### src/rtl/fpga_ram_initiator.sv
`default_nettype none
// ============================================================================
// Module   : fpga_ram_initiator
// Brief    : Valid/ready master to single-port active-low FPGA block-RAM
//            bridge. Issues requests in order, captures read data one cycle
//            later and returns one in-order response per request through a
//            credit-limited response FIFO.
// Options  : FPGA_RAM_INITIATOR_ADDR_CHECK_EN - requests at or above
//            MEM_WORDS skip the RAM and return an error response.
// Revision : 1.0 - initial release
// ============================================================================
module fpga_ram_initiator #(
    parameter int ADDR_WIDTH = 12,
    parameter int RSP_DEPTH  = 4,
    parameter int MEM_WORDS  = 3072
) (
    input  logic                  clk_i,
    input  logic                  rst_i,
    input  logic                  req_valid_i,
    output logic                  req_ready_o,
    input  logic                  req_we_i,
    input  logic [3:0]            req_be_i,
    input  logic [ADDR_WIDTH-1:0] req_addr_i,
    input  logic [31:0]           req_wdata_i,
    output logic                  rsp_valid_o,
    input  logic                  rsp_ready_i,
    output logic                  rsp_we_o,
    output logic [31:0]           rsp_rdata_o,
    output logic                  rsp_err_o,
    output logic                  mem_csn_o,
    output logic                  mem_wen_o,
    output logic [3:0]            mem_be_o,
    output logic [ADDR_WIDTH-1:0] mem_addr_o,
    output logic [31:0]           mem_wdata_o,
    input  logic [31:0]           mem_rdata_i
);

    localparam int OCC_W = $clog2(RSP_DEPTH + 1);
    localparam int PTR_W = $clog2(RSP_DEPTH);
    localparam logic [OCC_W:0]   c_rsp_depth = (OCC_W+1)'(RSP_DEPTH);
    localparam logic [PTR_W-1:0] c_last_ptr  = PTR_W'(RSP_DEPTH - 1);

    // Response FIFO storage (no reset needed: occupancy qualifies every read)
    logic        r_fifo_we   [RSP_DEPTH];
    logic        r_fifo_err  [RSP_DEPTH];
    logic [31:0] r_fifo_data [RSP_DEPTH];

    logic [OCC_W-1:0]      r_occ;
    logic [PTR_W-1:0]      r_wptr;
    logic [PTR_W-1:0]      r_rptr;
    logic                  r_inflight;
    logic                  r_infl_we;
    logic                  r_infl_err;
    logic [ADDR_WIDTH-1:0] r_addr_hold;
    logic [31:0]           r_wdata_hold;

    logic        w_accept;
    logic        w_oob;
    logic        w_push;
    logic        w_pop;
    logic [31:0] w_push_data;
    logic [OCC_W:0] w_credits_used;

`ifdef FPGA_RAM_INITIATOR_ADDR_CHECK_EN
    assign w_oob = (32'(req_addr_i) >= 32'(MEM_WORDS));
`else
    assign w_oob = 1'b0;
`endif

    // Credits come from registered state only; a same-cycle pop is not counted
    assign w_credits_used = {1'b0, r_occ} + {{OCC_W{1'b0}}, r_inflight};
    assign req_ready_o    = !rst_i && (w_credits_used < c_rsp_depth);
    assign w_accept       = req_valid_i && req_ready_o;

    assign mem_csn_o   = !(w_accept && !w_oob);
    assign mem_wen_o   = !(w_accept && !w_oob && req_we_i);
    assign mem_be_o    = (w_accept && !w_oob) ? req_be_i : 4'b0000;
    assign mem_addr_o  = w_accept ? req_addr_i  : r_addr_hold;
    assign mem_wdata_o = w_accept ? req_wdata_i : r_wdata_hold;

    // Writes and errored accesses return zero data rather than bus garbage
    assign w_push      = r_inflight;
    assign w_push_data = (r_infl_we || r_infl_err) ? 32'h0 : mem_rdata_i;
    assign w_pop       = rsp_valid_o && rsp_ready_i;

    assign rsp_valid_o = (r_occ != '0);
    assign rsp_we_o    = rsp_valid_o && r_fifo_we[r_rptr];
    assign rsp_err_o   = rsp_valid_o && r_fifo_err[r_rptr];
    assign rsp_rdata_o = rsp_valid_o ? r_fifo_data[r_rptr] : 32'h0;

    // Track the access awaiting capture and hold the last driven address/data
    always_ff @(posedge clk_i or posedge rst_i) begin
        if (rst_i) begin
            r_inflight   <= 1'b0;
            r_infl_we    <= 1'b0;
            r_infl_err   <= 1'b0;
            r_addr_hold  <= '0;
            r_wdata_hold <= '0;
        end else begin
            r_inflight <= w_accept;
            if (w_accept) begin
                r_infl_we    <= req_we_i;
                r_infl_err   <= w_oob;
                r_addr_hold  <= req_addr_i;
                r_wdata_hold <= req_wdata_i;
            end
        end
    end

    // FIFO pointers and occupancy; push and pop together leave occupancy alone
    always_ff @(posedge clk_i or posedge rst_i) begin
        if (rst_i) begin
            r_occ  <= '0;
            r_wptr <= '0;
            r_rptr <= '0;
        end else begin
            if (w_push) begin
                r_wptr <= (r_wptr == c_last_ptr) ? '0 : r_wptr + PTR_W'(1);
            end
            if (w_pop) begin
                r_rptr <= (r_rptr == c_last_ptr) ? '0 : r_rptr + PTR_W'(1);
            end
            case ({w_push, w_pop})
                2'b10:   r_occ <= r_occ + OCC_W'(1);
                2'b01:   r_occ <= r_occ - OCC_W'(1);
                default: r_occ <= r_occ;
            endcase
        end
    end

    // Capture the completed access into the FIFO slot at the write pointer
    always_ff @(posedge clk_i) begin
        if (w_push) begin
            r_fifo_we[r_wptr]   <= r_infl_we;
            r_fifo_err[r_wptr]  <= r_infl_err;
            r_fifo_data[r_wptr] <= w_push_data;
        end
    end

`ifndef SYNTHESIS
    // The credit rule must make a push into a full FIFO impossible
    a_no_overflow: assert property (@(posedge clk_i) disable iff (rst_i)
        !(w_push && !w_pop && ({1'b0, r_occ} == c_rsp_depth)));
    a_params: assert property (@(posedge clk_i)
        (RSP_DEPTH >= 2) && (RSP_DEPTH <= 16) && (MEM_WORDS > 0));
`endif

endmodule
`default_nettype wire

### config.mk
export PLATFORM = ihp-sg13g2
export DESIGN_NAME = fpga_ram_initiator
export DESIGN_NICKNAME = d
export VERILOG_FILES = /design/src/rtl/fpga_ram_initiator.sv
export SDC_FILE = /design/constraint.sdc
export NUM_CORES = 1
export LEC_CHECK = 0
export BUFFER_PORTS_ARGS = -buffer_cell sg13g2_buf_2
export CAP_MARGIN = 20
export CORE_MARGIN = 20
export CORE_UTILIZATION = 49
export DETAILED_ROUTE_END_ITERATION = 7
export PLACE_DENSITY = 0.7
export SLEW_MARGIN = 25
export SYNTH_ARGS = -nofsm -noshare
export SYNTH_HDL_FRONTEND = slang
export SYNTH_SLANG_ARGS = --single-unit
### constraint.sdc
create_clock -name clk_i -period 1.74 [get_ports clk_i]
set_clock_uncertainty 0.05 [all_clocks]
set_input_delay 0.261 -clock clk_i [delete_from_list [all_inputs] [get_ports clk_i]]
set_output_delay 0.261 -clock clk_i [all_outputs]
set_load 0.01 [all_outputs]
# Word level (Yosys, flattened, before mapping)
# Memory sizes are Yosys's and may differ from the RTL's.
# Cells that the tools add are included.
# Widths: inputs -> output; s select.
# totals
ff_bits,53
ram_bits,132
inputBits,85
elab_cells,40
n_memories,2
# classes
n_addsub,5
n_lt_le_gt_ge,1
n_eq_ne,4
n_mux,10
n_reduce_logical,11
# memory_table
name,depth,width,rd,rd_ports_with_merged_regs,write_ports,line_no,source
r_fifo_data,4,32,1,0,1,46,logic [31:0] r_fifo_data [RSP_DEPTH];
r_fifo_we,4,1,1,0,1,44,logic r_fifo_we [RSP_DEPTH];
# ops
operator,count
$mux 32,3
$mux 12,1
$eq 2x2->1 const B,3
$pmux 3 s2,1
$logic_and 1x1->1,5
$add 2x1->2 const B,2
$add 3x1->4,1
$lt 4x3->1 const B,1
$mux 2,2
$mux 4,1
$add 3x1->3 const B,1
$logic_not 1->1,3
$reduce_bool 3->1,1
$sub 3x1->3 const B,1
$eq 2x1->1 const B,1
$mux 1,2
$reduce_bool 2->1,1
$logic_and 1x1->1 const B,1

# Depth between registers and ports, before layout
# Gate-level depths: netlist (run 1).
# depth
depth_word,6
mapped_depth,8

# Worst setup path after synthesis (run 1)
# OpenSTA, ideal clock, no wires.
# synth_path
path_type,register -> output
start,register r_occ[1]
end,output mem_addr_o[0]
t_arrival_ps,975
t_required_ps,1429
setup_slack_ps,454
stages_incl_launch_ff,8
path_buffers,2
path_cell_list,dfrbpq_1 buf_16 and3_2 nor3_2 nand2_2 inv_8 buf_16 mux2_1
# synth_via
elab_chain_cells,5
# synth_rtl
item,line_no,source
"start, declared",48,logic [OCC_W-1:0] r_occ;
"start signal, assigned",124,2'b10: r_occ <= r_occ + OCC_W'(1);
"start signal, assigned",125,2'b01: r_occ <= r_occ - OCC_W'(1);
"start signal, assigned",126,default: r_occ <= r_occ;
$add 3x1->4,71,"assign w_credits_used = {1'b0, r_occ} + {{OCC_W{1'b0}}, r_inflight};"
$lt 4x3->1,72,assign req_ready_o = !rst_i && (w_credits_used < c_rsp_depth);
$logic_and 1x1->1,72,
named net req_ready_o,20,"output logic req_ready_o,"
$logic_and 1x1->1,73,assign w_accept = req_valid_i && req_ready_o;
$mux 12,78,assign mem_addr_o = w_accept ? req_addr_i : r_addr_hold;
"end, declared",33,"output logic [ADDR_WIDTH-1:0] mem_addr_o,"
# The timed path passes the listed nets, and every way through them passes these cells.

# Worst setup path after layout (run 1)
# layout_path
start,register r_occ[1]
end,output mem_wdata_o[13]
# layout_via
elab_chain_cells,5
# layout_rtl
item,line_no,source
$add 3x1->4,71,
$lt 4x3->1,72,
$logic_and 1x1->1,72,
$logic_and 1x1->1,73,
$mux 32,79,assign mem_wdata_o = w_accept ? req_wdata_i : r_wdata_hold;
"end, declared",34,"output logic [31:0] mem_wdata_o,"
# Every way passes these cells.

==> results.toml, run 1 <==
[synth]
synth_area_leaders = "dfrbpq_1 (60%), mux4_1 (8.3%), o21ai_1 (7.7%)"
synth_comb_area_leader = "multiplexers"
ys_types = 30
synth_top_area_share_pct = 59.7
seq_area_frac_synth_pct = 59.7
synth_top_area_cell = "dfrbpq_1"
synthXorXnorAreaFrac_pct = 0.574
yosys.area_share.simple_pct = 11.5
synth_compound_area_share_pct = 7.90
synth-seq-cells = 185
netlist_area_sq_um = 15200
postSynthAreaPerCell_sq_um = 22.2
yosysWarnings = 1
syn-instance-count = 685
synth_mux_area_share_pct = 14.4

[worst_setup_path]
cp-end-kind = "output pin"
cp-start-kind = "register"
cp.arrival_ns = 1.41
critPathKind = "reg2out"
critPathRequiredTime_ns = 1.43
cp_max_fo = 7

[placement]
io_buffers = 169
hpwl_um = 21700
dp_cells = 1013
gp_congestion = 0.594

[clocking]
clock_sinks = 185
cts_root_buffer = "buf_8"
tritoncts.num_buffers = 49
clk_path_buf_depth = 3
cts.clk_slew.worst_paths_ns = 0.03
cts_max_level = 5
clkLatencyLatePin_ns = 0.37
postCtsHoldBufs = 0
cts_tree = "done"

[sta]
tightest_slew_ns = 0.282
slew_headroom_pct = 88.8
period_share_pct = 98.8
setup_viol = 0
clock.fmax_ghz = 0.581
min_period_ns = 1.72
whs_ns = 0.0437
tns_ns = 0
slew_viol_final = 0
drv_fanout = 1
hold_violations = 0
rsz0062_at_grt = "true"

[die]
row_count = 45
nWellTaps = 0
dieArea_sq_um = 46700
die-width_um = 216
start_util_pct = 50.8
die_y_um = 216
coreArea_sq_um = 29900
io_pins = 171

[layout]
final_cell_mix = "dfrbpq_1 (181), buf_2 (176), nand2_1 (133)"
antenna_cells = 0
final_util_pct = 64.7
drive_above_1_share_pct = 23.6
nets = 1163
layout.cells.non_filler = 1083
layout_commonest_cell = "dfrbpq_1"
area_growth_syn_to_layout_pct = 27.3

[grt]
grt_pass1_vias = 6368
grt_max_degree = 17
grt_antenna_before_repair = 0
grt_pass1_wl_um = 43300
overflow = 0
grt_use_total_pct = 7.99

[route]
drtIter0Drc = 197
viasPerCell = 5.36
vias = 5800
first_pass_iters = 4
detail-route-antenna-nets = 0
wl_um = 28000
route.detailed.drc = 0
routedWlPerCell_um = 25.9

[power_and_ir_drop]
power_uw = 16400
irDropWorstVdd_mv = 10.2
powerDensity_nw_per_um2 = 851
leakagePower_uw = 0.800

[min_path]
hold_class = "in2reg"

[run_status]
status = "finished with violations"
violations = "max-fanout violations"

[run]
max_cap_violations = 0
-- registers in the layout, indices dropped and copies added (netlist names) --
register / flops
r_wptr: 2
r_fifo_data: 128
r_rptr: 2
r_occ: 3
r_inflight: 1
r_fifo_we: 4
r_addr_hold: 12
r_wdata_hold: 32
r_infl_we: 1
-- metal layers --
| layer | GRT usage, % | wire, um |
|---|---|---|
| Metal2 | 19.4 | 15400 |
| Metal5 | 0 | 5 |
| Metal4 | 0.0281 | 181 |
| Metal3 | 13.2 | 12400 |
-- worst paths after layout --
check | start | endpoint | slack (ns) | depth (start not counted)
worst min-delay path | req_wdata_i[2] | r_wdata_hold[2] | 0.04 | 2
min in group asynchronous | rst_i | r_inflight | 0.25 | 3
worst max-delay path | r_occ[1] | mem_wdata_o[13] | 0.02 | 8
max in group asynchronous | rst_i | r_wdata_hold[23] | 1.04 | 4
worst min register to register | r_fifo_data[0][31] | r_fifo_data[0][31] | 0.23 | 2
worst max register to register | r_inflight | r_fifo_data[1][6] | 0.43 | 7
-- timing repair --
action,4_1_cts,5_1_grt
pin swaps,1,4
setup endpoints to repair,50,57
resized for setup,16,10
setup buffers,3,11
-- metrics by stage --
step | cell area, sq um | setup slack (ns)
6_report | 19300 | 0.0202
5_1_grt | 19300 | -0.0478
4_1_cts | 19200 | 0.000581
3_5_place_dp | 17500 | 0.229
3_3_place_gp | 17500 | 0.292
2_1_floorplan | 16100 | 0.293
-- cell type report --
class / count / area, sq um
Clock buffer: 49 / 1500
Clock inverter: 7 / 38.1
Fill cell: 1451 / 10600
Inverter: 4 / 34.5
Multi-Input combinational cell: 438 / 5220
Sequential cell: 185 / 9070
Tie cell: 133 / 965
Timing Repair Buffer: 267 / 2490
-- report_power, final --
part | internal, uW | switching [uW]
logic | 2210 | 1790
registers | 7890 | 515
clock network | 2740 | 1300
-- Yosys cell counts, drive strengths merged --
cell type and count:
nor2 2, or3 1, nor3 1, nor4 1, tielo 1, and2 37, and3 1, nor2b 2
nand2b 34, or2 1, buf 56, nand3b 1, inv 4, mux2 51, o21ai 129, nand2 134
xnor2 4, tiehi 1, a221oi 2, nand3 2, xor2 2, mux4 33, dfrbpq 185
-- critical path, cell delays in order, from the launching register on --
cell      delay (ns)
dfrbpq_2        0.19
and3_2          0.11
nor3_2          0.12
nand2_2         0.12
inv_8           0.06
buf_16          0.08
buf_8           0.08
mux2_2          0.19
buf_8           0.09
-- kinds of logic (layout without fill, tap and decap cells) --
| kind of cell | after synthesis | count (layout) |
|---|---|---|
| AND/OR/NAND/NOR | 217 | 217 |
| flip-flops | 185 | 185 |
| AO/OA/AOI/OAI | 131 | 131 |
| multiplexers | 84 | 84 |
| buffers and inverters | 60 | 327 |
| XOR/XNOR | 6 | 6 |
| other | 2 | 133 |
(Power assumes the default switching activity.)
==> run 2: changes to the inputs <==
==> constraint.sdc (replaced) <==
create_clock -name clk_i -period 2.2 [get_ports clk_i]
set_clock_uncertainty 0.05 [all_clocks]
set_input_delay 0.33 -clock clk_i [delete_from_list [all_inputs] [get_ports clk_i]]
set_output_delay 0.33 -clock clk_i [all_outputs]
set_load 0.01 [all_outputs]
==> run 2 against run 1 <==
Effect of this change:
- the flow still finishes with violations (max-fanout violations)
- via count is essentially flat
- clock power shrank 21%
- core utilization is 1.3 points lower
- wire length down 0.58%
- die area stayed put
- register-to-register slack better by 0.38 ns
- sequential share of layout area grew 0.94 points
- sequential power fell by 21%
- global-route usage hardly changed
- critical path type unchanged
- critical endpoint is now mem_wdata_o[17]
- largest power group unchanged
==> results.toml, run 2 (same netlist as run 1, synthesis figures left out) <==
[clocking]
cts_max_level = 5
clock_sinks = 185
cts_root_buffer = "buf_8"
cts_tree = "done"
clk_path_buf_depth = 3
cts_setup_buffers = 0
postCtsHoldBufs = 0
cts.clk_slew.worst_paths_ns = 0.03
cts_resized = 0
clkLatencyLatePin_ns = 0.37
tritoncts.num_buffers = 49

[grt]
use_metal2_pct = 19.1
grt_use_total_pct = 8.01
busiest_layer = "Metal2"
grt_antenna_before_repair = 0
grt_max_degree = 17
overflow = 0
grt_pass1_vias = 6340
metal4_usage_pct = 0.0843
use_metal3_pct = 13.4
grt_pass1_wl_um = 43400

[min_path]
hold_class = "in2reg"
worstHoldEndpoint = "r_addr_hold[4]"
hold_start = "req_addr_i[4]"
hold_depth = 2

[worst_setup_path]
critPathKind = "reg2out"
cp.arrival_ns = 1.68
cp_top_family = "buffers and inverters"
critPathRequiredTime_ns = 1.82
r2r_start = "r_occ[1]"
path_common_cell = "buf_2"
cp_cell_sequence = "and3_2 > nor3_2 > nand2_2 > inv_8 > buf_2 > buf_1 > mux2_1 > buf_2"
cp-start-kind = "register"
worst_path_largest_cell_delay_ns = 0.23
rr_endpoint = "r_wdata_hold[17]"
cp_max_fo = 8
ff2ff_path_depth = 7
cp-end-kind = "output pin"
critPathBufInv = 4
rrSetupSlack_ns = 0.81
cp_slowest_cell = "dfrbpq_1"

[power_and_ir_drop]
switchingPower_uw = 2840
irDropWorstVdd_mv = 11.0
power_frac_comb_pct = 23.6
clockPowerShare_pct = 24.8
seqPwrFrac_pct = 51.6
leakagePower_uw = 0.826
power.internal_uw = 10100
p_sw_share_pct = 22.0
powerDensity_nw_per_um2 = 681

[sta]
tns_ns = 0
rsz0062_at_grt = "false"
hold_violations = 0
tightest_slew_ns = 0.324
slew_headroom_pct = 87.1
period_share_pct = 93.7
slew_viol_final = 0
setup_viol = 0
drv_fanout = 1
min_period_ns = 2.06
clock.fmax_ghz = 0.485

[die]
nWellTaps = 0
row_count = 45
die_y_um = 216
io_pins = 171
die-width_um = 216
coreArea_sq_um = 29900
dieArea_sq_um = 46700
start_util_pct = 50.8

[layout]
antenna_cells = 0
drive_above_1_share_pct = 21.8
final_cell_mix = "dfrbpq_1 (185), buf_2 (175), nand2_1 (133)"
layout_commonest_cell = "dfrbpq_1"
final_util_pct = 63.3
nets = 1142
area_growth_syn_to_layout_pct = 24.7
top_regs = "r_fifo_data x128, r_wdata_hold x32, r_addr_hold x12"
top_register = "r_fifo_data"
layout.cells.non_filler = 1062
largest_reg_flops = 128

[run_status]
violations = "max-fanout violations"
status = "finished with violations"

[route]
viasPerCell = 5.47
vias = 5805
metal2_length_um = 14900
metal4_length_um = 187
detail-route-antenna-nets = 0
route.detailed.drc = 0
drtIter0Drc = 177
wl_um = 27900
routedWlPerCell_um = 26.2
first_pass_iters = 4
dr_wl_metal3_um = 12800

[run]
max_cap_violations = 0

[placement]
hpwl_um = 21800
io_buffers = 169
gp_congestion = 0.601
dp_cells = 1006
## run 2: per-layer routing
layer   part of all wire, %  vias to the layer above
Metal2                   53                     2624
Metal5                    0                        -
Metal3                   46                       38
Metal1                    -                     3143
Metal4                 0.67                        0
## run 2: worst max-delay path by stage
stage | depth (start not counted) | slack [ns] | from | end
6_report | 8 | 0.14 | r_occ[1] | mem_wdata_o[17]
5_1_grt | 8 | 0.02 | r_occ[0] | mem_addr_o[2]
4_1_cts | 8 | 0.10 | r_occ[0] | mem_addr_o[2]
3_5_place_dp | 8 | 0.44 | rst_i | mem_wdata_o[17]
3_3_place_gp | 8 | 0.48 | rst_i | mem_addr_o[2]
2_1_floorplan | 1 | 0.68 | rst_i | r_addr_hold[0]
## run 2: power groups by stage
stage	clock (uW)	sequential, uW	combinational, uW
finish	3200	6650	3040
global route	3400	6750	3360
CTS	3240	6660	3100
detailed placement	0	6700	3090
global placement	0	6680	3030
floorplan	0	6520	2310
## run 2: through the flow
step | hold slack [ns] | cell area (sq um) | total power (uW) | setup WS (ns)
floorplan | 0.212 | 16100 | 8820 | 0.684
finish | 0.111 | 18900 | 12900 | 0.139
global route | 0.0818 | 18900 | 13500 | 0.0175
global placement | 0.221 | 17400 | 9710 | 0.476
detailed placement | 0.226 | 17400 | 9790 | 0.437
CTS | 0.0883 | 18900 | 13000 | 0.103
## run 2: layout make-up
class / instances / area (sq um)
repair buffers: 246 / 2100
flip-flops and latches: 185 / 9060
clock buffers: 49 / 1500
multi-input cells: 438 / 5220
fillers: 1427 / 11000
inverters: 4 / 34.5
tie cells: 133 / 965
clock inverters: 7 / 38.1
==> run 3: changes to the inputs <==
--- a/config.mk
+++ b/config.mk
@@ -11,6 +11,7 @@
 export CORE_UTILIZATION = 49
 export DETAILED_ROUTE_END_ITERATION = 7
 export PLACE_DENSITY = 0.7
+export RECOVER_POWER = 25
 export SLEW_MARGIN = 25
 export SYNTH_ARGS = -nofsm -noshare
 export SYNTH_HDL_FRONTEND = slang
==> run 3 against run 2 <==
Effect of this change:
- the run still ends with max-fanout violations unresolved
- register-to-register slack is essentially flat
- largest power group unchanged
- clock-buffer cell count is the same
- global-route usage is the same
- fmax is essentially flat
- setup slack is essentially flat
- critical path depth is the same
- die area is the same
- clock power is essentially flat
- combinational power is essentially flat
- largest cell class unchanged
- core utilization is essentially flat
- sequential cell count is the same
==> results.toml, run 3 (same netlist as run 1, synthesis figures left out) <==
[layout]
area_growth_syn_to_layout_pct = 24.6
nets = 1142
largest_reg_flops = 128
layout.cells.non_filler = 1062
top_register = "r_fifo_data"
finish.instance_area_sq_um = 18900
final_cell_mix = "dfrbpq_1 (185), buf_2 (174), nand2_1 (133)"
antenna_cells = 0
top_regs = "r_fifo_data x128, r_wdata_hold x32, r_addr_hold x12"
layout_commonest_cell = "dfrbpq_1"
drive_above_1_share_pct = 21.6

[placement]
dp_cells = 1006
post-place-ws_ns = 0.437
hpwl_um = 21800
gp_congestion = 0.601
io_buffers = 169
placed_area_sq_um = 17400

[die]
dieArea_sq_um = 46700
die_y_um = 216
nWellTaps = 0
io_pins = 171
row_count = 45
coreArea_sq_um = 29900
die-width_um = 216
start_util_pct = 50.8

[clocking]
cts_root_buffer = "buf_8"
cts_max_level = 5
clk_path_buf_depth = 3
cts_resized = 0
clock_sinks = 185
clkLatencyLatePin_ns = 0.37
cts_setup_buffers = 0
cts.clk_slew.worst_paths_ns = 0.03
tritoncts.num_buffers = 49
postCtsHoldBufs = 0
cts_tree = "done"

[run]
max_cap_violations = 0

[worst_setup_path]
critPathKind = "reg2out"
cp-end-kind = "output pin"
critPathRequiredTime_ns = 1.82
cp.arrival_ns = 1.68
cp-start-kind = "register"
cp_max_fo = 8

[run_status]
violations = "max-fanout violations"
status = "finished with violations"

[sta]
hold_violations = 0
tightest_slew_ns = 0.324
drv_fanout = 1
rsz0062_at_grt = "false"
slew_headroom_pct = 87.1
finalWorstSetupSlack_ns = 0.139
setup_viol = 0
slew_viol_final = 0
whs_ns = 0.111
clock.fmax_ghz = 0.485
tns_ns = 0
period_share_pct = 93.7
min_period_ns = 2.06

[route]
drtIter0Drc = 177
route.detailed.drc = 0
first_pass_iters = 4
vias = 5805
routedWlPerCell_um = 26.2
wl_um = 27900
detail-route-antenna-nets = 0
viasPerCell = 5.47

[grt]
grt_use_total_pct = 8.01
grt_antenna_before_repair = 0
overflow = 0
grt_pass1_wl_um = 43400
grt_pass1_vias = 6340
grt_max_degree = 17

[power_and_ir_drop]
powerDensity_nw_per_um2 = 681
irDropWorstVdd_mv = 11.0
leakagePower_uw = 0.826

[min_path]
hold_class = "in2reg"
run 3: power by group:
part | internal (uW) | switching [uW] | total [uW]
sequential | 6240 | 413 | 6650
combinational | 1650 | 1390 | 3040
clock | 2170 | 1040 | 3200
total | 10100 | 2840 | 12900
run 3: path summary, 6_finish.rpt:
check                              startpoint            endpoint  slack, ns  cells past startpoint
min reg2reg                r_fifo_data[2][12]  r_fifo_data[2][12]       0.23                      2
min                             req_addr_i[4]      r_addr_hold[4]       0.11                      2
max reg2reg                          r_occ[1]    r_wdata_hold[17]       0.81                      7
max                                  r_occ[1]     mem_wdata_o[17]       0.14                      8
min in group asynchronous               rst_i    r_wdata_hold[20]       0.30                      2
max in group asynchronous               rst_i      r_addr_hold[6]       1.25                      4
run 3: metal layers:
| layer | track usage, % | wire (um) | up-vias |
|---|---|---|---|
| Metal1 | - | - | 3143 |
| Metal5 | 0 | 0 | - |
| Metal4 | 0.0843 | 187 | 0 |
| Metal3 | 13.4 | 12800 | 38 |
| Metal2 | 19.1 | 14900 | 2624 |
run 3: worst max-delay path: stages (launching register included):
cell      delay, ns
dfrbpq_1       0.23
and3_2         0.14
nor3_2         0.10
nand2_2        0.12
inv_8          0.05
buf_2          0.13
buf_1          0.23
mux2_1         0.22
buf_2          0.10
run 3: stage by stage:
stage          total power, uW  util (%)
6_report                 12900      63.3
5_1_grt                  13500      63.3
4_1_cts                  13000      63.3
3_5_place_dp              9790      58.2
3_3_place_gp              9710      58.2
2_1_floorplan             8820         -
run 3: cell type report:
type / instances / area (sq um)
Clock buffer: 49 / 1500
Clock inverter: 7 / 38.1
Fill cell: 1428 / 11000
Inverter: 4 / 34.5
Multi-Input combinational cell: 438 / 5220
Sequential cell: 185 / 9060
Tie cell: 133 / 965
Timing Repair Buffer: 246 / 2100
